This run uses the ASAP7 PDK with modified .lib files. The gates' delay, capacitance and power values were changed, so the results differ from those of the original ASAP7. The other PDK files (.lef, .gds, wire RC) are unchanged.

--- config.mk ---
export PLATFORM = asap7
export DESIGN_NAME = map_sequencer
export DESIGN_NICKNAME = d
export VERILOG_FILES = /design/src/rtl/map_sequencer.sv
export SDC_FILE = /design/constraint.sdc
export NUM_CORES = 1
export LEC_CHECK = 0
export BUFFER_PORTS_ARGS = -buffer_cell BUFx4_ASAP7_75t_R
export CORE_ASPECT_RATIO = 0.8
export CORE_UTILIZATION = 40
export CORNER = TC
export CTS_CLUSTER_SIZE = 30
export DETAILED_ROUTE_END_ITERATION = 10
export GPL_TIMING_DRIVEN = 0
export MAX_ROUTING_LAYER = M5
export PLACE_DENSITY = 0.7
export SETUP_SLACK_MARGIN = 15.0
export SLEW_MARGIN = 0
export SYNTH_ARGS = -nofsm -noshare
export SYNTH_HDL_FRONTEND = slang
export SYNTH_SLANG_ARGS = --single-unit
export TC_NLDM_LIB_FILES = /design/modified/asap7sc7p5t_AO_RVT_TT_nldm_211120.lib /design/modified/asap7sc7p5t_INVBUF_RVT_TT_nldm_220122.lib /design/modified/asap7sc7p5t_OA_RVT_TT_nldm_211120.lib /design/modified/asap7sc7p5t_SIMPLE_RVT_TT_nldm_211120.lib /design/modified/asap7sc7p5t_SEQ_RVT_TT_nldm_220123.lib
--- constraint.sdc ---
# times in ps, capacitances in fF
create_clock -name clk -period 680 [get_ports clk]
set_clock_uncertainty 15 [all_clocks]
set_input_delay 204 -clock clk [delete_from_list [all_inputs] [get_ports clk]]
set_output_delay 204 -clock clk [all_outputs]
set_load 1 [all_outputs]
--- src/rtl/map_sequencer.sv ---
// ---------------------------------------------------------------------------
// map_sequencer
//
// Walks the 64 IFFT bins of one OFDM symbol and tells the constellation
// mapper what goes into each bin: a null subcarrier, a pilot, or the next
// data bit group taken from upstream.
//
// Bin plan (k = IFFT bin):
//   null  : k = 0 and k = 27..37   (12 bins, map_data = 0, is_zero = 1)
//   pilot : k = 7, 21, 43, 57      (4 bins, map_data = 0, is_pilot = 1)
//   data  : the remaining 48 bins  (map_data = in_data)
//
// Ports:
//   clk             clock
//   rst             synchronous active-high reset
//   start           one-cycle pulse, begin one symbol (IDLE only)
//   bpsc_in [2:0]   bits per subcarrier, legal values 1,2,4,6
//   in_valid        upstream bit group valid
//   in_data [5:0]   upstream bit group, LSB aligned
//   in_ready        combinational: a data bin is waiting for in_data
//   map_en          registered: a bin is presented this cycle
//   map_data [5:0]  registered bit group for the mapper
//   map_bpsc [2:0]  bpsc latched at the accepted start
//   is_zero         registered: null bin
//   is_pilot        registered: pilot bin
//   pilot_indicator registered: 1 = +2048, 0 = -2048 (pilot bins only)
//   sc_idx [5:0]    registered IFFT bin of the presented output
//   sym_last        registered: high together with bin 63
//   busy            registered: symbol in progress
//   bpsc_err        registered one-cycle pulse: start rejected (bad bpsc)
//
// Configuration macro: MAPSEQ_PILOT_POLARITY_EN
//   defined   : pilot polarity follows the x^7+x^4+1 scrambler sequence,
//               seeded 7'h7F and stepped once per completed symbol.
//   undefined : no polarity register; polarity is always positive.
// ---------------------------------------------------------------------------
module map_sequencer (
  input  logic       clk,
  input  logic       rst,
  input  logic       start,
  input  logic [2:0] bpsc_in,
  input  logic       in_valid,
  input  logic [5:0] in_data,
  output logic       in_ready,
  output logic       map_en,
  output logic [5:0] map_data,
  output logic [2:0] map_bpsc,
  output logic       is_zero,
  output logic       is_pilot,
  output logic       pilot_indicator,
  output logic [5:0] sc_idx,
  output logic       sym_last,
  output logic       busy,
  output logic       bpsc_err
);

  typedef enum logic [0:0] {
    IDLE = 1'b0,
    RUN  = 1'b1
  } state_t;

  state_t     state_r;
  logic [5:0] k_r;

  logic null_s;
  logic pilot_s;
  logic data_s;
  logic live_s;
  logic advance_s;
  logic pn_s;
  logic ind_s;

  // ---- bin classification helpers ----
  function automatic logic bin_is_null(input logic [5:0] k);
    return (k == 6'd0) || ((k >= 6'd27) && (k <= 6'd37));
  endfunction

  function automatic logic bin_is_pilot(input logic [5:0] k);
    return (k == 6'd7) || (k == 6'd21) || (k == 6'd43) || (k == 6'd57);
  endfunction

  // Nominal pilot sign before polarity: bin 21 is the only negative pilot.
  function automatic logic pilot_base(input logic [5:0] k);
    return (k != 6'd21);
  endfunction

  function automatic logic bpsc_legal(input logic [2:0] b);
    logic ok;
    case (b)
      3'd1, 3'd2, 3'd4, 3'd6: ok = 1'b1;
      default:                ok = 1'b0;
    endcase
    return ok;
  endfunction

`ifdef MAPSEQ_PILOT_POLARITY_EN
  logic [6:0] lfsr_r;
  logic       pol_s;

  // Polarity bit of the current symbol is the scrambler feedback value.
  assign pol_s = lfsr_r[6] ^ lfsr_r[3];

  // Polarity scrambler: steps once, in the cycle that closes a symbol.
  always_ff @(posedge clk) begin
    if (rst) begin
      lfsr_r <= 7'h7F;
    end else if ((state_r == RUN) && sym_last) begin
      lfsr_r <= {lfsr_r[5:0], pol_s};
    end else begin
      lfsr_r <= lfsr_r;
    end
  end
`else
  logic pol_s;

  assign pol_s = 1'b0;
`endif

  // Bin classification, handshake and pilot sign for the current bin.
  always_comb begin
    null_s  = bin_is_null(k_r);
    pilot_s = bin_is_pilot(k_r);
    data_s  = !null_s && !pilot_s;
    // The sym_last cycle is the closing cycle of RUN: nothing more is taken.
    live_s  = (state_r == RUN) && !sym_last;
    in_ready = live_s && data_s;
    if (live_s) begin
      advance_s = data_s ? in_valid : 1'b1;
    end else begin
      advance_s = 1'b0;
    end
    pn_s  = ~pol_s;
    ind_s = pilot_base(k_r) ~^ pn_s;
  end

  // Sequencer FSM with all mapper-facing outputs registered.
  always_ff @(posedge clk) begin
    if (rst) begin
      state_r         <= IDLE;
      k_r             <= 6'd0;
      map_en          <= 1'b0;
      map_data        <= 6'd0;
      map_bpsc        <= 3'd0;
      is_zero         <= 1'b0;
      is_pilot        <= 1'b0;
      pilot_indicator <= 1'b0;
      sc_idx          <= 6'd0;
      sym_last        <= 1'b0;
      busy            <= 1'b0;
      bpsc_err        <= 1'b0;
    end else begin
      // Strobes are low unless a bin is emitted below.
      map_en          <= 1'b0;
      is_zero         <= 1'b0;
      is_pilot        <= 1'b0;
      pilot_indicator <= 1'b0;
      sym_last        <= 1'b0;
      bpsc_err        <= 1'b0;
      case (state_r)
        IDLE: begin
          if (start) begin
            if (bpsc_legal(bpsc_in)) begin
              state_r  <= RUN;
              map_bpsc <= bpsc_in;
              k_r      <= 6'd0;
              busy     <= 1'b1;
            end else begin
              bpsc_err <= 1'b1;
            end
          end
        end
        RUN: begin
          if (sym_last) begin
            // Bin 63 is on the outputs now; close the symbol.
            state_r <= IDLE;
            busy    <= 1'b0;
            k_r     <= 6'd0;
          end else if (advance_s) begin
            map_en          <= 1'b1;
            sc_idx          <= k_r;
            is_zero         <= null_s;
            is_pilot        <= pilot_s;
            map_data        <= data_s ? in_data : 6'd0;
            pilot_indicator <= pilot_s & ind_s;
            sym_last        <= (k_r == 6'd63);
            // k parks on 63 until the closing cycle clears it.
            if (k_r != 6'd63) begin
              k_r <= k_r + 6'd1;
            end
          end
        end
        default: begin
          state_r <= IDLE;
          busy    <= 1'b0;
          k_r     <= 6'd0;
        end
      endcase
    end
  end

endmodule

--- asap7_excerpts/config.mk ---
# From asap7/config.mk (excerpt)
# The design's config.mk overrides what is set with ?=.
export DONT_USE_CELLS          = *x1p*_ASAP7* *xp*_ASAP7*
export DONT_USE_CELLS          += SDF* ICG*
export PLACE_DENSITY ?= 0.60
export MIN_ROUTING_LAYER       ?= M2
export MIN_CLK_ROUTING_LAYER   ?= M4
export MAX_ROUTING_LAYER       ?= M7
--- asap7_excerpts/tech.lef ---
# From asap7/lef/asap7_tech_1x_201209.lef (excerpt)
LAYER M1
  TYPE ROUTING ;
  DIRECTION VERTICAL ;
  PITCH 0.036 ;
  WIDTH 0.018 ;
END M1
LAYER M2
  TYPE ROUTING ;
  DIRECTION HORIZONTAL ;
  WIDTH 0.018 ;
  PITCH 0.045 0.036 ;
END M2
LAYER M3
  TYPE ROUTING ;
  DIRECTION VERTICAL ;
  PITCH 0.036 ;
  WIDTH 0.018 ;
END M3
LAYER M4
  TYPE ROUTING ;
  DIRECTION HORIZONTAL ;
  PITCH 0.048 ;
  WIDTH 0.024 ;
END M4
LAYER M5
  TYPE ROUTING ;
  DIRECTION VERTICAL ;
  PITCH 0.048 ;
  WIDTH 0.024 ;
END M5
LAYER M6
  TYPE ROUTING ;
  DIRECTION HORIZONTAL ;
  PITCH 0.064 ;
  WIDTH 0.032 ;
END M6
LAYER M7
  TYPE ROUTING ;
  DIRECTION VERTICAL ;
  PITCH 0.064 ;
  WIDTH 0.032 ;
  TYPE ROUTING ;
  DIRECTION VERTICAL ;
END M7
# From asap7/lef/asap7sc7p5t_28_R_1x_220121a.lef (excerpt)
SITE asap7sc7p5t
  CLASS CORE ;
  SIZE 0.054 BY 0.270 ;
END asap7sc7p5t
--- asap7_excerpts/setRC.tcl ---
# From asap7/setRC.tcl (excerpt)
# kohm/um and fF/um, for estimates until the routed wires are extracted.
set_layer_rc -layer M2 -resistance 4.62311E-02 -capacitance 1.84542E-01
set_layer_rc -layer M3 -resistance 3.63251E-02 -capacitance 1.53955E-01
set_layer_rc -layer M4 -resistance 2.03083E-02 -capacitance 1.89434E-01
set_layer_rc -layer M5 -resistance 1.93005E-02 -capacitance 1.71593E-01
set_layer_rc -layer M6 -resistance 1.18619E-02 -capacitance 1.76146E-01
set_layer_rc -layer M7 -resistance 1.25311E-02 -capacitance 1.47030E-01
set_wire_rc -signal -resistance 3.23151E-02 -capacitance 1.73323E-01
set_wire_rc -clock -resistance 5.13971E-02 -capacitance 1.44549E-01
--- asap7_excerpts/modified/cells.lib ---
/* Modified .lib (not the original ASAP7 values) */
/* Excerpt of the modified library that the flow read. Cells: for some kinds of gate, the type with
   the most total area after synthesis of the first run. Some cells of the worst setup path after
   layout of the first run are included. Delay tables are given for some arcs of that path, cut to
   the rows and columns near its slews and loads. Of an arc's conditions, only those that set its
   delay on the path are kept. Further tables are examples, with their first few index points only.
   Units and nominal conditions, the same in each file, are given once. Everything else is left out.
   */
/* /design/modified/asap7sc7p5t_AO_RVT_TT_nldm_211120.lib (modified) */
library (asap7sc7p5t_AO_RVT_TT_nldm_211120) {
  delay_model : table_lookup;
  capacitive_load_unit (1,ff);
  leakage_power_unit : "1pW";
  time_unit : "1ps";
  voltage_unit : "1V";
  input_threshold_pct_fall : 50;
  input_threshold_pct_rise : 50;
  nom_voltage : 0.7;
  output_threshold_pct_fall : 50;
  output_threshold_pct_rise : 50;
  slew_lower_threshold_pct_fall : 10;
  slew_lower_threshold_pct_rise : 10;
  slew_upper_threshold_pct_fall : 90;
  slew_upper_threshold_pct_rise : 90;
  lu_table_template (delay_template_7x7_x1) {
    variable_1 : input_net_transition;
    variable_2 : total_output_net_capacitance;
  }
  cell (AO32x1_ASAP7_75t_R) {
    area : 0.11664;
    leakage_power () {
      value : 160.58;
    }
    pin (Y) {
      direction : output;
      function : "(A1 * A2 * A3) + (B1 * B2)";
      timing () {
        related_pin : "A3";
        timing_sense : positive_unate;
        timing_type : combinational;
        when : "(A1 * A2 * B1 * !B2)";
        cell_fall (delay_template_7x7_x1) {
          index_1 ("5, 10, 20");
          index_2 ("0.72, 1.44");
          values ( \
            "36.4141, 40.624", \
            "38.1301, 42.325", \
            "41.3826, 45.5879" \
          );
        }
      }
    }
    pin (A1) {
      direction : input;
      capacitance : 0.437087;
      rise_capacitance : 0.433705;
      fall_capacitance : 0.437087;
    }
    pin (A2) {
      direction : input;
      capacitance : 0.362679;
      rise_capacitance : 0.362679;
      fall_capacitance : 0.359468;
    }
    pin (A3) {
      direction : input;
      capacitance : 0.404834;
      rise_capacitance : 0.404834;
      fall_capacitance : 0.401114;
    }
    pin (B1) {
      direction : input;
      capacitance : 0.385454;
      rise_capacitance : 0.385454;
      fall_capacitance : 0.385442;
    }
    pin (B2) {
      direction : input;
      capacitance : 0.348986;
      rise_capacitance : 0.348986;
      fall_capacitance : 0.344062;
    }
  }
}
/* /design/modified/asap7sc7p5t_INVBUF_RVT_TT_nldm_220122.lib (modified) */
library (asap7sc7p5t_INVBUF_RVT_TT_nldm_211120) {
  lu_table_template (delay_template_7x7_x1) {
    variable_1 : input_net_transition;
    variable_2 : total_output_net_capacitance;
  }
  power_lut_template (power_template_7x7_x1) {
    variable_1 : input_transition_time;
    variable_2 : total_output_net_capacitance;
  }
  cell (BUFx2_ASAP7_75t_R) {
    area : 0.0729;
    leakage_power () {
      value : 96.8625;
    }
    pin (Y) {
      direction : output;
      function : "A";
      internal_power () {
        related_pin : "A";
        rise_power (power_template_7x7_x1) {
          index_1 ("5, 10, 20");
          index_2 ("1.44, 2.88, 5.76");
          values ( \
            "0.175531, 0.183925, 0.191505", \
            "0.171849, 0.179547, 0.188131", \
            "0.164187, 0.1691, 0.174612" \
          );
        }
      }
    }
    pin (A) {
      direction : input;
      capacitance : 0.475508;
      rise_capacitance : 0.475508;
      fall_capacitance : 0.475465;
    }
  }
  cell (BUFx4_ASAP7_75t_R) {
    area : 0.10206;
    pin (Y) {
      direction : output;
      function : "A";
      timing () {
        related_pin : "A";
        timing_sense : positive_unate;
        timing_type : combinational;
        cell_fall (delay_template_7x7_x1) {
          index_1 ("5, 10");
          index_2 ("2.88, 5.76");
          values ( \
            "25.972, 29.5819", \
            "27.6152, 31.2041" \
          );
        }
      }
    }
    pin (A) {
      direction : input;
      capacitance : 0.479488;
      rise_capacitance : 0.479488;
      fall_capacitance : 0.479349;
    }
  }
  cell (INVx1_ASAP7_75t_R) {
    area : 0.04374;
    leakage_power () {
      value : 46.0429;
    }
    pin (Y) {
      direction : output;
      function : "!A";
      timing () {
        related_pin : "A";
        timing_sense : negative_unate;
        timing_type : combinational;
        cell_fall (delay_template_7x7_x1) {
          index_1 ("40, 80, 160");
          index_2 ("0.72, 1.44, 2.88");
          values ( \
            "18.1785, 24.417, 33.679", \
            "23.7798, 32.4935, 45.4793", \
            "30.8503, 42.7973, 60.7807" \
          );
        }
      }
      internal_power () {
        related_pin : "A";
        rise_power (power_template_7x7_x1) {
          index_1 ("5, 10");
          index_2 ("0.72, 1.44");
          values ( \
            "0.115497, 0.118519", \
            "0.110425, 0.113276" \
          );
        }
      }
    }
    pin (A) {
      direction : input;
      capacitance : 0.68812;
      rise_capacitance : 0.68812;
      fall_capacitance : 0.687808;
    }
  }
}
/* /design/modified/asap7sc7p5t_OA_RVT_TT_nldm_211120.lib (modified) */
library (asap7sc7p5t_OA_RVT_TT_nldm_211120) {
  lu_table_template (delay_template_7x7_x1) {
    variable_1 : input_net_transition;
    variable_2 : total_output_net_capacitance;
  }
  cell (OA21x2_ASAP7_75t_R) {
    area : 0.10206;
    leakage_power () {
      value : 204.495;
    }
    pin (Y) {
      direction : output;
      function : "(A1 * B) + (A2 * B)";
      timing () {
        related_pin : "A1";
        timing_sense : positive_unate;
        timing_type : combinational;
        cell_rise (delay_template_7x7_x1) {
          index_1 ("5, 10");
          index_2 ("1.44, 2.88, 5.76");
          values ( \
            "28.1868, 33.115, 41.6688", \
            "30.2191, 35.144, 43.6872" \
          );
        }
      }
    }
    pin (A1) {
      direction : input;
      capacitance : 0.471481;
      rise_capacitance : 0.465073;
      fall_capacitance : 0.471481;
    }
    pin (A2) {
      direction : input;
      capacitance : 0.497157;
      rise_capacitance : 0.496335;
      fall_capacitance : 0.497157;
    }
    pin (B) {
      direction : input;
      capacitance : 0.486756;
      rise_capacitance : 0.486756;
      fall_capacitance : 0.480344;
    }
  }
}
/* /design/modified/asap7sc7p5t_SIMPLE_RVT_TT_nldm_211120.lib (modified) */
library (asap7sc7p5t_SIMPLE_RVT_TT_nldm_211120) {
  lu_table_template (delay_template_7x7_x1) {
    variable_1 : input_net_transition;
    variable_2 : total_output_net_capacitance;
  }
  cell (AND2x2_ASAP7_75t_R) {
    area : 0.08748;
    leakage_power () {
      value : 143.795;
    }
    pin (Y) {
      direction : output;
      function : "(A * B)";
      timing () {
        related_pin : "B";
        timing_sense : positive_unate;
        timing_type : combinational;
        cell_fall (delay_template_7x7_x1) {
          index_1 ("10, 20, 40");
          index_2 ("1.44, 2.88, 5.76");
          values ( \
            "27.7352, 31.9047, 39", \
            "32.6591, 36.8016, 43.9165", \
            "41.3157, 45.6019, 52.6948" \
          );
        }
      }
    }
    pin (A) {
      direction : input;
      capacitance : 0.604158;
      rise_capacitance : 0.604158;
      fall_capacitance : 0.587629;
    }
    pin (B) {
      direction : input;
      capacitance : 0.657902;
      rise_capacitance : 0.657531;
      fall_capacitance : 0.657902;
    }
  }
  cell (NAND2x1_ASAP7_75t_R) {
    area : 0.08748;
    leakage_power () {
      value : 141.415;
    }
    pin (Y) {
      direction : output;
      function : "(!A) + (!B)";
      timing () {
        related_pin : "A";
        timing_sense : negative_unate;
        timing_type : combinational;
        cell_rise (delay_template_7x7_x1) {
          index_1 ("5, 10, 20");
          index_2 ("0.72, 1.44, 2.88");
          values ( \
            "17.4335, 22.4134, 32.1263", \
            "20.3154, 25.4587, 35.1392", \
            "26.4612, 31.5076, 41.308" \
          );
        }
      }
    }
    pin (A) {
      direction : input;
      capacitance : 1.25753;
      rise_capacitance : 1.25753;
      fall_capacitance : 1.21154;
    }
    pin (B) {
      direction : input;
      capacitance : 1.25772;
      rise_capacitance : 1.25583;
      fall_capacitance : 1.25772;
    }
  }
  cell (NOR2x1_ASAP7_75t_R) {
    area : 0.08748;
    leakage_power () {
      value : 128.018;
    }
    pin (Y) {
      direction : output;
      function : "(!A * !B)";
      timing () {
        related_pin : "A";
        timing_sense : negative_unate;
        timing_type : combinational;
        cell_rise (delay_template_7x7_x1) {
          index_1 ("5, 10, 20");
          index_2 ("0.72, 1.44, 2.88");
          values ( \
            "9.68598, 12.614, 18.3823", \
            "11.2552, 14.2064, 20.0046", \
            "13.7466, 17.0305, 22.8599" \
          );
        }
      }
    }
    pin (A) {
      direction : input;
      capacitance : 0.981333;
      rise_capacitance : 0.944468;
      fall_capacitance : 0.981333;
    }
    pin (B) {
      direction : input;
      capacitance : 0.996836;
      rise_capacitance : 0.996836;
      fall_capacitance : 0.994416;
    }
  }
  cell (OR3x1_ASAP7_75t_R) {
    area : 0.08748;
    leakage_power () {
      value : 131.386;
    }
    pin (Y) {
      direction : output;
      function : "(A) + (B) + (C)";
      timing () {
        related_pin : "A";
        timing_sense : positive_unate;
        timing_type : combinational;
        cell_fall (delay_template_7x7_x1) {
          index_1 ("20, 40");
          index_2 ("1.44, 2.88, 5.76");
          values ( \
            "53.5211, 63.0423, 79.6399", \
            "62.4619, 72.086, 88.6389" \
          );
        }
      }
    }
    pin (A) {
      direction : input;
      capacitance : 0.561934;
      rise_capacitance : 0.561934;
      fall_capacitance : 0.559941;
    }
    pin (B) {
      direction : input;
      capacitance : 0.525409;
      rise_capacitance : 0.514656;
      fall_capacitance : 0.525409;
    }
    pin (C) {
      direction : input;
      capacitance : 0.525681;
      rise_capacitance : 0.513924;
      fall_capacitance : 0.525681;
    }
  }
  cell (XOR2x2_ASAP7_75t_R) {
    area : 0.16038;
    leakage_power () {
      value : 203.401;
    }
    pin (Y) {
      direction : output;
      function : "(A * !B) + (!A * B)";
      timing () {
        related_pin : "A";
        timing_sense : positive_unate;
        timing_type : combinational;
        when : "!B";
        cell_rise (delay_template_7x7_x1) {
          index_1 ("5, 10");
          index_2 ("1.44, 2.88");
          values ( \
            "21.5015, 25.1481", \
            "22.6275, 26.2716" \
          );
        }
      }
    }
    pin (A) {
      direction : input;
      capacitance : 1.05896;
      rise_capacitance : 0.965019;
      fall_capacitance : 1.05896;
    }
    pin (B) {
      direction : input;
      capacitance : 1.11784;
      rise_capacitance : 1.11784;
      fall_capacitance : 1.10899;
    }
  }
}
/* /design/modified/asap7sc7p5t_SEQ_RVT_TT_nldm_220123.lib (modified) */
library (asap7sc7p5t_SEQ_RVT_TT_nldm_220123) {
  lu_table_template (delay_template_7x7) {
    variable_1 : input_net_transition;
    variable_2 : total_output_net_capacitance;
  }
  power_lut_template (passive_power_template_7x1) {
    variable_1 : input_transition_time;
  }
  cell (DFFHQNx1_ASAP7_75t_R) {
    area : 0.2916;
    leakage_power () {
      value : 356.092;
    }
    pin (QN) {
      direction : output;
      function : "IQN";
      timing () {
        related_pin : "CLK";
        timing_sense : non_unate;
        timing_type : rising_edge;
        cell_rise (delay_template_7x7) {
          index_1 ("20, 40, 80");
          index_2 ("2.88, 5.76");
          values ( \
            "109.32, 131.809", \
            "118.461, 140.942", \
            "131.023, 153.511" \
          );
        }
      }
    }
    pin (CLK) {
      direction : input;
      capacitance : 0.469989;
      rise_capacitance : 0.469722;
      fall_capacitance : 0.469989;
      internal_power () {
        when : "(!D * !QN)";
        fall_power (passive_power_template_7x1) {
          index_1 ("5, 10");
          values ( \
            "0.694343, 0.69019" \
          );
        }
      }
    }
    pin (D) {
      direction : input;
      capacitance : 0.553234;
      rise_capacitance : 0.553234;
      fall_capacitance : 0.550149;
    }
    ff (IQN,IQNN) {
      clocked_on : "CLK";
      next_state : "!D";
    }
  }
}
(results with the modified .lib)
# == The excerpt's cells in the synthesized netlist of the first run ==
# synth_cell_usage
cell,count,area_um2
DFFHQNx1,29,8.456
INVx1,36,1.575
BUFx2,16,1.166
NAND2x1,13,1.137
OA21x2,10,1.021
AO32x1,8,0.933
OR3x1,10,0.875
AND2x2,5,0.437
NOR2x1,4,0.350
XOR2x2,1,0.160
types not in the excerpt (20),55,6.780
total,187,22.891

# == Slew, load and delay along the final worst setup path of the first run ==
# Loads are pin plus wire capacitance. Wire resistance can move a delay away from a plain table lookup.
# layout_path_start
path_kind,register -> output
launch_clk_at_ps,47.8
# layout_arcs
cell,arc,edges,wire_delay_in_ps,input_transition_ps,load_fF,arc_delay_ps,t_out_ps
DFFHQNx1,CLK -> QN,rise -> rise,0.0,28.1,2.96,113.6,161.4
INVx1,A -> Y,rise -> fall,0.1,64.3,1.53,30.0,191.6
OR3x1,A -> Y,fall -> fall,0.1,34.0,2.68,67.8,259.4
AO221x2,B1 -> Y,fall -> fall,0.2,42.3,0.46,50.4,310.0
AO32x1,A3 -> Y,fall -> fall,0.0,13.4,1.33,42.7,352.7
BUFx6f,A -> Y,fall -> fall,0.2,19.5,6.19,22.8,375.7
AND2x2,B -> Y,fall -> fall,1.4,13.0,0.58,26.7,403.9
BUFx4,A -> Y,fall -> fall,0.0,9.7,1.33,25.6,429.5
# layout_capture
arrival_ps,429.6
required_time_ps,461.0
slack_ps,31.4

(results with the modified .lib)
==> metrics.cfg, run 1 <==
[global_routing]
grt-ovfl-total = 0
grt_max_degree = 11
track_usage_pct = 7.823
first_global_vias = 1555
grt_pass1_wl_um = 706

[worst_hold_path]
hp-class = reg2reg
hold_start = k_r[5]
min_path_cells = 2
worstHoldEndpoint = k_r[5]

[die]
start_util_pct = 41.93
die_w_um = 10.46
die_h_um = 8.766
core_um2 = 54.59
die_area_um2 = 91.67
rows = 24
ios = 36

[clock_network]
cts-root-buf = BUFx2
clk_path_buf_depth = 2
cts_made_buffers = 5
htreeDepth = 2
postCtsHoldBufs = 0
clock-sinks = 29
cts.repair.resized = 0
post-cts-setup-buffers = 0
insertion_delay_ps = 48
path_clk_slew_ps = 29
cts_tree = built

[timing]
tns_ps = 0
max_freq_mhz = 1542
setup_viol = 0
min_period_ps = 648.6
min_period_over_period_pct = 95.38
tightestPinTransition_ps = 124.0
maxSlewHeadroom_pct = 61.26
rsz0062_at_grt = false
slew_violations = 0
hold_viol = 0

[critical_path]
regToRegEndpoint = is_pilot
start_kind = flop
criticalPathCategory = reg2out
arrival_ps = 430
reg2regPathDepth = 8
endpoint_kind = primary output
worstPathRequired_ps = 461
rrSetupSlack_ps = 164
r2r-start = k_r[2]
crit_path_max_fanout = 7

[final_layout]
n_fill_cell = 311
finish.net_count = 242
insertedDiodeCount = 0
final_cells = 278
areaGrowthSynthToFinish_pct = 24.58
drive_gt1_share_pct = 43.91

[power]
leakage_nw = 31.95
ir_worst_vdd_mv = 0.8954
cellPowerDensity_mw_per_mm2 = 4304

[detailed_routing]
routed_wirelength_um = 424
vias = 1695
drt_iter0_drc = 53
m3WireLength_um = 179
ant_nets = 0
wl_m2_um = 193
wl_m4_um = 42
vias_per_cell = 6.097
wire_per_inst_um = 1.525
drc = 0
firstDrtPassIters = 2

[logic_synthesis]
synth-seq-area-share_pct = 36.94
ys_warn_count = 1
synth_top_area_cell = DFFHQNx1
synth_seq_cells = 29
synth_top_area_share_pct = 36.94
synth_nets = 200
synth-async-reset-ratio_pct = 0
yosysMostFrequentCell = INVx1
synth_area_um2 = 22.89
synth_commonest_cells = 36 x INVx1, 29 x DFFHQNx1, 16 x BUFx2
yosysUniqueCellTypes = 30
syn_area_per_cell_um2 = 0.1224
syn-instance-count = 187
synth_area_leaders = DFFHQNx1 37%, INVx1 6.9%, BUFx2 5.1%, NAND2x1 5.0%, OA21x2 4.5%
synth_top_flop_cell = DFFHQNx1

[placement]
globalplace.congestion = 0.5643
place_inst = 270
dpl.hpwl_um = 316.5
port_buffers = 35

[status]
status = finished, final reports clean

[job]
cap_violations = 0

-- worst max-delay path by stage --
stage                       from  endpoint  slack (ps)  depth (start not counted)
after CTS                 k_r[2]  in_ready          31                          7
after global routing      k_r[2]  in_ready          18                          7
after floorplan           k_r[2]  in_ready         138                          6
after detailed placement  k_r[2]  in_ready          97                          7
after global placement    k_r[2]  in_ready          96                          7
final                     k_r[2]  in_ready          31                          7
-- cells by family (layout without fill, tap and decap cells) --
kind of cell / Yosys count / in the layout / synth area share [%]
compound gates: 52 / 52 / 27.07
xor+xnor: 1 / 1 / 0.7006
buf+inv: 60 / 103 / 17.26
flops: 29 / 29 / 36.94
simple gates: 45 / 45 / 18.03
-- metrics by stage --
| step | util, % | total power, mW | hold WS [ps] | setup WS, ps | area, µm² |
|---|---|---|---|---|---|
| floorplan | - | 0.08746 | 91.38 | 137.9 | 22.89 |
| global placement | 51.04 | 0.09460 | 96.10 | 96.07 | 27.86 |
| detailed placement | 51.04 | 0.09471 | 96.99 | 96.54 | 27.86 |
| CTS | 52.24 | 0.1235 | 96.50 | 31.45 | 28.52 |
| global route | 52.24 | 0.1262 | 99.65 | 18.43 | 28.52 |
| finish | 52.24 | 0.1227 | 96.95 | 31.40 | 28.52 |
-- critical path: stages (launching register included) --
cell and delay [ps]:
DFFHQNx1 114, INVx1 30, OR3x1 68, AO221x2 50, AO32x1 43, BUFx6f 23
AND2x2 27, BUFx4 26
-- placed cells by master (no fill, tap or decap) --
| master | synthesis | routed |
|---|---|---|
| INVx5 | 1 | 1 |
| INVx1 | 36 | 36 |
| BUFx6f | 3 | 3 |
| AND4x2 | 2 | 2 |
| XOR2x2 | 1 | 1 |
| AO221x2 | 3 | 3 |
| INVx2 | 0 | 1 |
| BUFx4 | 0 | 35 |
| OR2x2 | 2 | 2 |
| BUFx12f | 1 | 1 |
| DFFHQNx1 | 29 | 29 |
| AOI22x1 | 1 | 1 |
| AO21x1 | 9 | 9 |
| AOI21x1 | 5 | 5 |
| AO32x1 | 8 | 8 |
| OAI22x1 | 1 | 1 |
| AOI211x1 | 4 | 4 |
| NOR2x1 | 4 | 4 |
| BUFx8 | 1 | 1 |
| OA211x2 | 8 | 8 |
| OR4x1 | 3 | 3 |
| OA21x2 | 10 | 10 |
| AND2x4 | 1 | 1 |
| OAI21x1 | 2 | 2 |
| OR4x2 | 1 | 1 |
| AND3x1 | 4 | 4 |
| NAND2x1 | 13 | 13 |
| OR3x1 | 10 | 10 |
| BUFx2 | 16 | 21 |
| AND2x2 | 5 | 5 |
| AO31x2 | 1 | 1 |
| BUFx4f | 2 | 4 |
-- flip-flops by register name, summed over array words and instances (netlist names) --
name / count
state_r: 1
sym_last: 1
bpsc_err: 1
busy: 1
sc_idx: 6
map_data: 6
is_zero: 1
k_r: 6
is_pilot: 1
map_bpsc: 3
pilot_indicator: 1
map_en: 1
-- where the power goes --
group / total [mW] / switching, mW / internal (mW)
combinational: 0.0261 / 0.0109 / 0.0152
clock: 0.0308 / 0.0175 / 0.0133
sequential: 0.0658 / 0.00105 / 0.0648
total: 0.123 / 0.0294 / 0.0933
-- metal layers --
metal	global-route usage [%]	part of all wire, %	up-vias
M6	-	0	0
M3	10.41	42	92
M2	14.32	46	888
M7	-	0	-
M4	3.124	9.9	16
M5	1.713	1.9	0
M1	-	-	699
-- final cells by class --
class | count | area, µm² | share of cell area, %
multi-input combinational | 98 | 10.48 | 36.76
sequential | 29 | 8.456 | 29.65
timing repair buffer | 35 | 3.572 | 12.53
buffer | 23 | 2.274 | 7.975
inverter | 37 | 1.677 | 5.879
tap | 48 | 1.400 | 4.908
clock buffer | 7 | 0.5978 | 2.096
clock inverter | 1 | 0.05832 | 0.2045
No activity file was read; power rests on OpenSTA's default activity.
==> run 2, diff against run 1 <==
PLACE_DENSITY = unset   (was 0.7)
SKIP_CTS_REPAIR_TIMING = 1   (was unset)
(results with the modified .lib)
==> metrics.cfg, run 2 (same netlist as run 1, synthesis figures left out) <==
[power]
p_switching_mw = 0.02787
clkPwrFrac_pct = 23.1
seqPwrFrac_pct = 55.0
p_int_mw = 0.09172
combPwrFrac_pct = 21.9
leakage_nw = 31.85
swShare_pct = 23.30
cellPowerDensity_mw_per_mm2 = 4210
ir_worst_vdd_mv = 0.7339

[final_layout]
drive_gt1_share_pct = 43.67
layout_commonest_cell = INVx1
final_util_pct = 52.06
n_fill_cell = 294
areaGrowthSynthToFinish_pct = 24.14
insertedDiodeCount = 0
finish.net_count = 242
reg.largest.list = k_r (6), map_data (6), sc_idx (6)
mostFrequentLayoutCells = 36 x INVx1, 35 x BUFx4, 29 x DFFHQNx1

[timing]
min_period_ps = 641.7
maxSlewHeadroom_pct = 61.91
slew_violations = 0
setup_viol = 0
tns_ps = 0
rsz0062_at_grt = false
tightestPinTransition_ps = 121.9
max_freq_mhz = 1558
min_period_over_period_pct = 94.36
hold_viol = 0

[die]
die_area_um2 = 91.67
start_util_pct = 41.93
die_h_um = 8.766
rows = 24
core_um2 = 54.59
die_w_um = 10.46
ios = 36

[critical_path]
endpoint_kind = primary output
criticalPathCategory = reg2out
crit_path_max_fanout = 10
cp_cell_sequence = BUFx12f, OR2x2, OR3x1, AO31x2, AO32x1, BUFx6f, AND2x2, BUFx4
slowest_delay_ps = 103
worstPathRequired_ps = 461
start_kind = flop
slowest_stage = DFFHQNx1
arrival_ps = 423

[global_routing]
track_usage_pct = 8.021
grt-ovfl-total = 0
grt_pass1_wl_um = 735
grt_max_degree = 11
first_global_vias = 1640

[clock_network]
clk_path_buf_depth = 2
path_clk_slew_ps = 26
cts_tree = built
clock-sinks = 29
cts_made_buffers = 5
insertion_delay_ps = 47
cts-root-buf = BUFx2
htreeDepth = 2

[detailed_routing]
routed_wirelength_um = 433
drt_iter0_drc = 24
firstDrtPassIters = 2
wire_per_inst_um = 1.563
vias = 1720
ant_nets = 0
vias_per_cell = 6.209
drc = 0

[job]
cap_violations = 0

[placement]
globalplace.congestion = 0.5998
dpl.hpwl_um = 335
port_buffers = 35

[worst_hold_path]
hp-class = reg2reg

[status]
status = finished, final reports clean

-- run 2: changes by cell type in the layout (fill, tap and decap cells not counted), sizes merged --
cell  change
INV       -1
-- run 2: final timing paths --
| kind | startpoint | endpoint | slack [ps] | cells past startpoint |
|---|---|---|---|---|
| setup reg to reg | k_r[0] | is_pilot | 171 | 9 |
| setup / recovery | k_r[0] | in_ready | 38 | 8 |
| hold reg to reg | sc_idx[1] | sc_idx[1] | 96 | 2 |
| hold / removal | sc_idx[1] | sc_idx[1] | 96 | 2 |
-- run 2: power groups by stage --
stage / clock (mW) / sequential (mW) / combinational (mW)
2_1_floorplan: 0 / 0.0684 / 0.0191
3_3_place_gp: 0 / 0.0685 / 0.0261
3_5_place_dp: 0 / 0.0685 / 0.0262
4_1_cts: 0.0281 / 0.0659 / 0.0263
5_1_grt: 0.0294 / 0.0659 / 0.0274
6_report: 0.0276 / 0.0658 / 0.0262
-- run 2: stage by stage --
stage                     hold slack (ps)  power, mW  instance area (µm²)  worst slack (ps)  cells
after floorplan                     91.38    0.08746                22.89             137.9    187
after global placement              94.60    0.09457                27.86             98.32    270
after detailed placement            96.76    0.09470                27.86             101.3    270
after CTS                           96.98     0.1202                28.42             37.09    277
after global routing                100.5     0.1228                28.42             28.74    277
final                               95.85     0.1196                28.42             38.33    277
-- run 2: worst max-delay path: cells and delay by family (launching register included) --
family	cells	cell delay (ps)
buffers and inverters	3	78
AOI/OAI and AO/OA	2	67
DFF	1	103
and+or+nand+nor	3	123
-- run 2: metal layers --
metal  routed length (µm)  track usage (%)  vias to the layer above
M7                      0                -                        -
M6                      0                -                        0
M5                     13            2.130                        0
M4                     42            2.904                       15
M3                    199            11.75                       93
M2                    177            13.38                      914
M1                      -                -                      698
-- run 2: area by class of cell --
type | instances | area [µm²] | share of cell area (%)
multi-input combinational | 98 | 10.48 | 36.89
tap | 48 | 1.400 | 4.926
sequential | 29 | 8.456 | 29.76
inverter | 37 | 1.677 | 5.900
buffer | 23 | 2.274 | 8.004
timing repair buffer | 35 | 3.572 | 12.57
clock buffer | 7 | 0.5540 | 1.950
==> run 3, diff against run 2 <==
CTS_BUF_LIST = BUFx8_ASAP7_75t_R   (was unset)
CTS_CLUSTER_DIAMETER = 10   (was unset)
SETUP_SLACK_MARGIN = 50.0   (was 15.0)
(results with the modified .lib)
==> metrics.cfg, run 3 (same netlist as run 1, synthesis figures left out) <==
[status]
status = finished, final reports clean

[global_routing]
grt_pass1_wl_um = 739
grt_max_degree = 11
track_usage_pct = 8.072
first_global_vias = 1660
grt-ovfl-total = 0

[clock_network]
clk_path_buf_depth = 2
htreeDepth = 2
cts_tree = built
cts-root-buf = BUFx8
path_clk_slew_ps = 13
cts_made_buffers = 5
insertion_delay_ps = 45
clock-sinks = 29

[worst_hold_path]
hp-class = reg2reg

[detailed_routing]
vias = 1705
drc = 0
routed_wirelength_um = 438
drt_iter0_drc = 47
wire_per_inst_um = 1.537
firstDrtPassIters = 3
vias_per_cell = 5.982
ant_nets = 0

[critical_path]
slowest_delay_ps = 86
cp_cell_sequence = BUFx12, OR2x2, OR3x1, AO31x2, AO32x1, BUFx6f, AND2x2, BUFx4
arrival_ps = 398
crit_family = simple AND/OR/NAND/NOR gates
crit_path_max_fanout = 5
start_kind = flop
cp_num_buf_inv = 3
endpoint_kind = primary output
slowest_stage = DFFHQNx1
criticalPathCategory = reg2out
worstPathRequired_ps = 461

[final_layout]
layout_commonest_cell = INVx1
areaGrowthSynthToFinish_pct = 29.42
n_fill_cell = 294
mostFrequentLayoutCells = 37 x INVx1, 35 x BUFx4, 29 x DFFHQNx1
insertedDiodeCount = 0
reg.largest.list = k_r (6), map_data (6), sc_idx (6)
finish.net_count = 250
drive_gt1_share_pct = 45.15

[placement]
globalplace.congestion = 0.5998
dpl.hpwl_um = 335
port_buffers = 35

[timing]
maxSlewHeadroom_pct = 61.90
min_period_ps = 617.0
setup_viol = 0
tightestPinTransition_ps = 121.9
tns_ps = 0
rsz0062_at_grt = false
hold_viol = 0
slew_violations = 0
hold_ws_ps = 96.26
min_period_over_period_pct = 90.74
max_freq_mhz = 1621

[die]
die_area_um2 = 91.67
die_w_um = 10.46
start_util_pct = 41.93
die_h_um = 8.766
rows = 24
ios = 36
core_um2 = 54.59

[power]
seqPwrFrac_pct = 47.1
swShare_pct = 20.41
p_switching_mw = 0.02889
ir_worst_vdd_mv = 1.083
leakage_nw = 33.43
cellPowerDensity_mw_per_mm2 = 4778
combPwrFrac_pct = 19.6
p_int_mw = 0.1126
clkPwrFrac_pct = 33.2

[job]
cap_violations = 0

-- run 3: layer usage --
layer	part of all wire, %	global-route usage, %	up-vias	wire length (µm)
M1	-	-	714	-
M2	41	13.58	886	181
M3	46	11.75	87	200
M4	9.1	2.772	18	40
M5	3.4	2.269	0	15
M6	0	-	0	0
M7	0	-	-	0
-- run 3: final cells by class --
cell class | instances | area, µm² | share of cell area, %
Clock buffer | 6 | 1.050 | 3.543
Inverter | 37 | 1.677 | 5.659
Sequential cell | 29 | 8.456 | 28.54
Buffer | 23 | 2.245 | 7.579
Multi-Input combinational cell | 98 | 10.48 | 35.38
Timing Repair Buffer | 43 | 4.272 | 14.42
Tap cell | 48 | 1.400 | 4.724
Clock inverter | 1 | 0.04374 | 0.1476
-- run 3: worst register-to-register path: cells and delay by family (launching register included) --
family / cells / stage delay (ps)
AND/OR/NAND/NOR: 4 / 193
AO/OA/AOI/OAI: 3 / 119
flip-flops: 1 / 86
buffers and inverters: 3 / 72
-- run 3: final timing paths --
check	startpoint	slack (ps)	cells after the start	endpoint
worst min-delay path	k_r[0]	96	2	k_r[0]
worst min register to register	k_r[0]	96	2	k_r[0]
worst max register to register	k_r[0]	175	10	is_pilot
worst max-delay path	k_r[0]	63	8	in_ready
-- run 3: power by group through the flow --
stage | Clock (mW) | Sequential (mW) | Combinational [mW]
final | 0.0471 | 0.0667 | 0.0278
after global routing | 0.0494 | 0.0668 | 0.0291
after CTS | 0.0477 | 0.0668 | 0.0263
after detailed placement | 0 | 0.0685 | 0.0262
after global placement | 0 | 0.0685 | 0.0261
after floorplan | 0 | 0.0684 | 0.0191
-- run 3: stage by stage --
stage	std cells	setup slack [ps]	instance area, µm²	total power, mW	util, %
4_1_cts	277	47.15	28.96	0.1408	53.04
6_report	285	62.98	29.63	0.1415	54.27
2_1_floorplan	187	137.9	22.89	0.08746	-
3_5_place_dp	270	101.3	27.86	0.09470	51.04
3_3_place_gp	270	98.32	27.86	0.09457	51.04
5_1_grt	285	53.26	29.63	0.1452	54.27
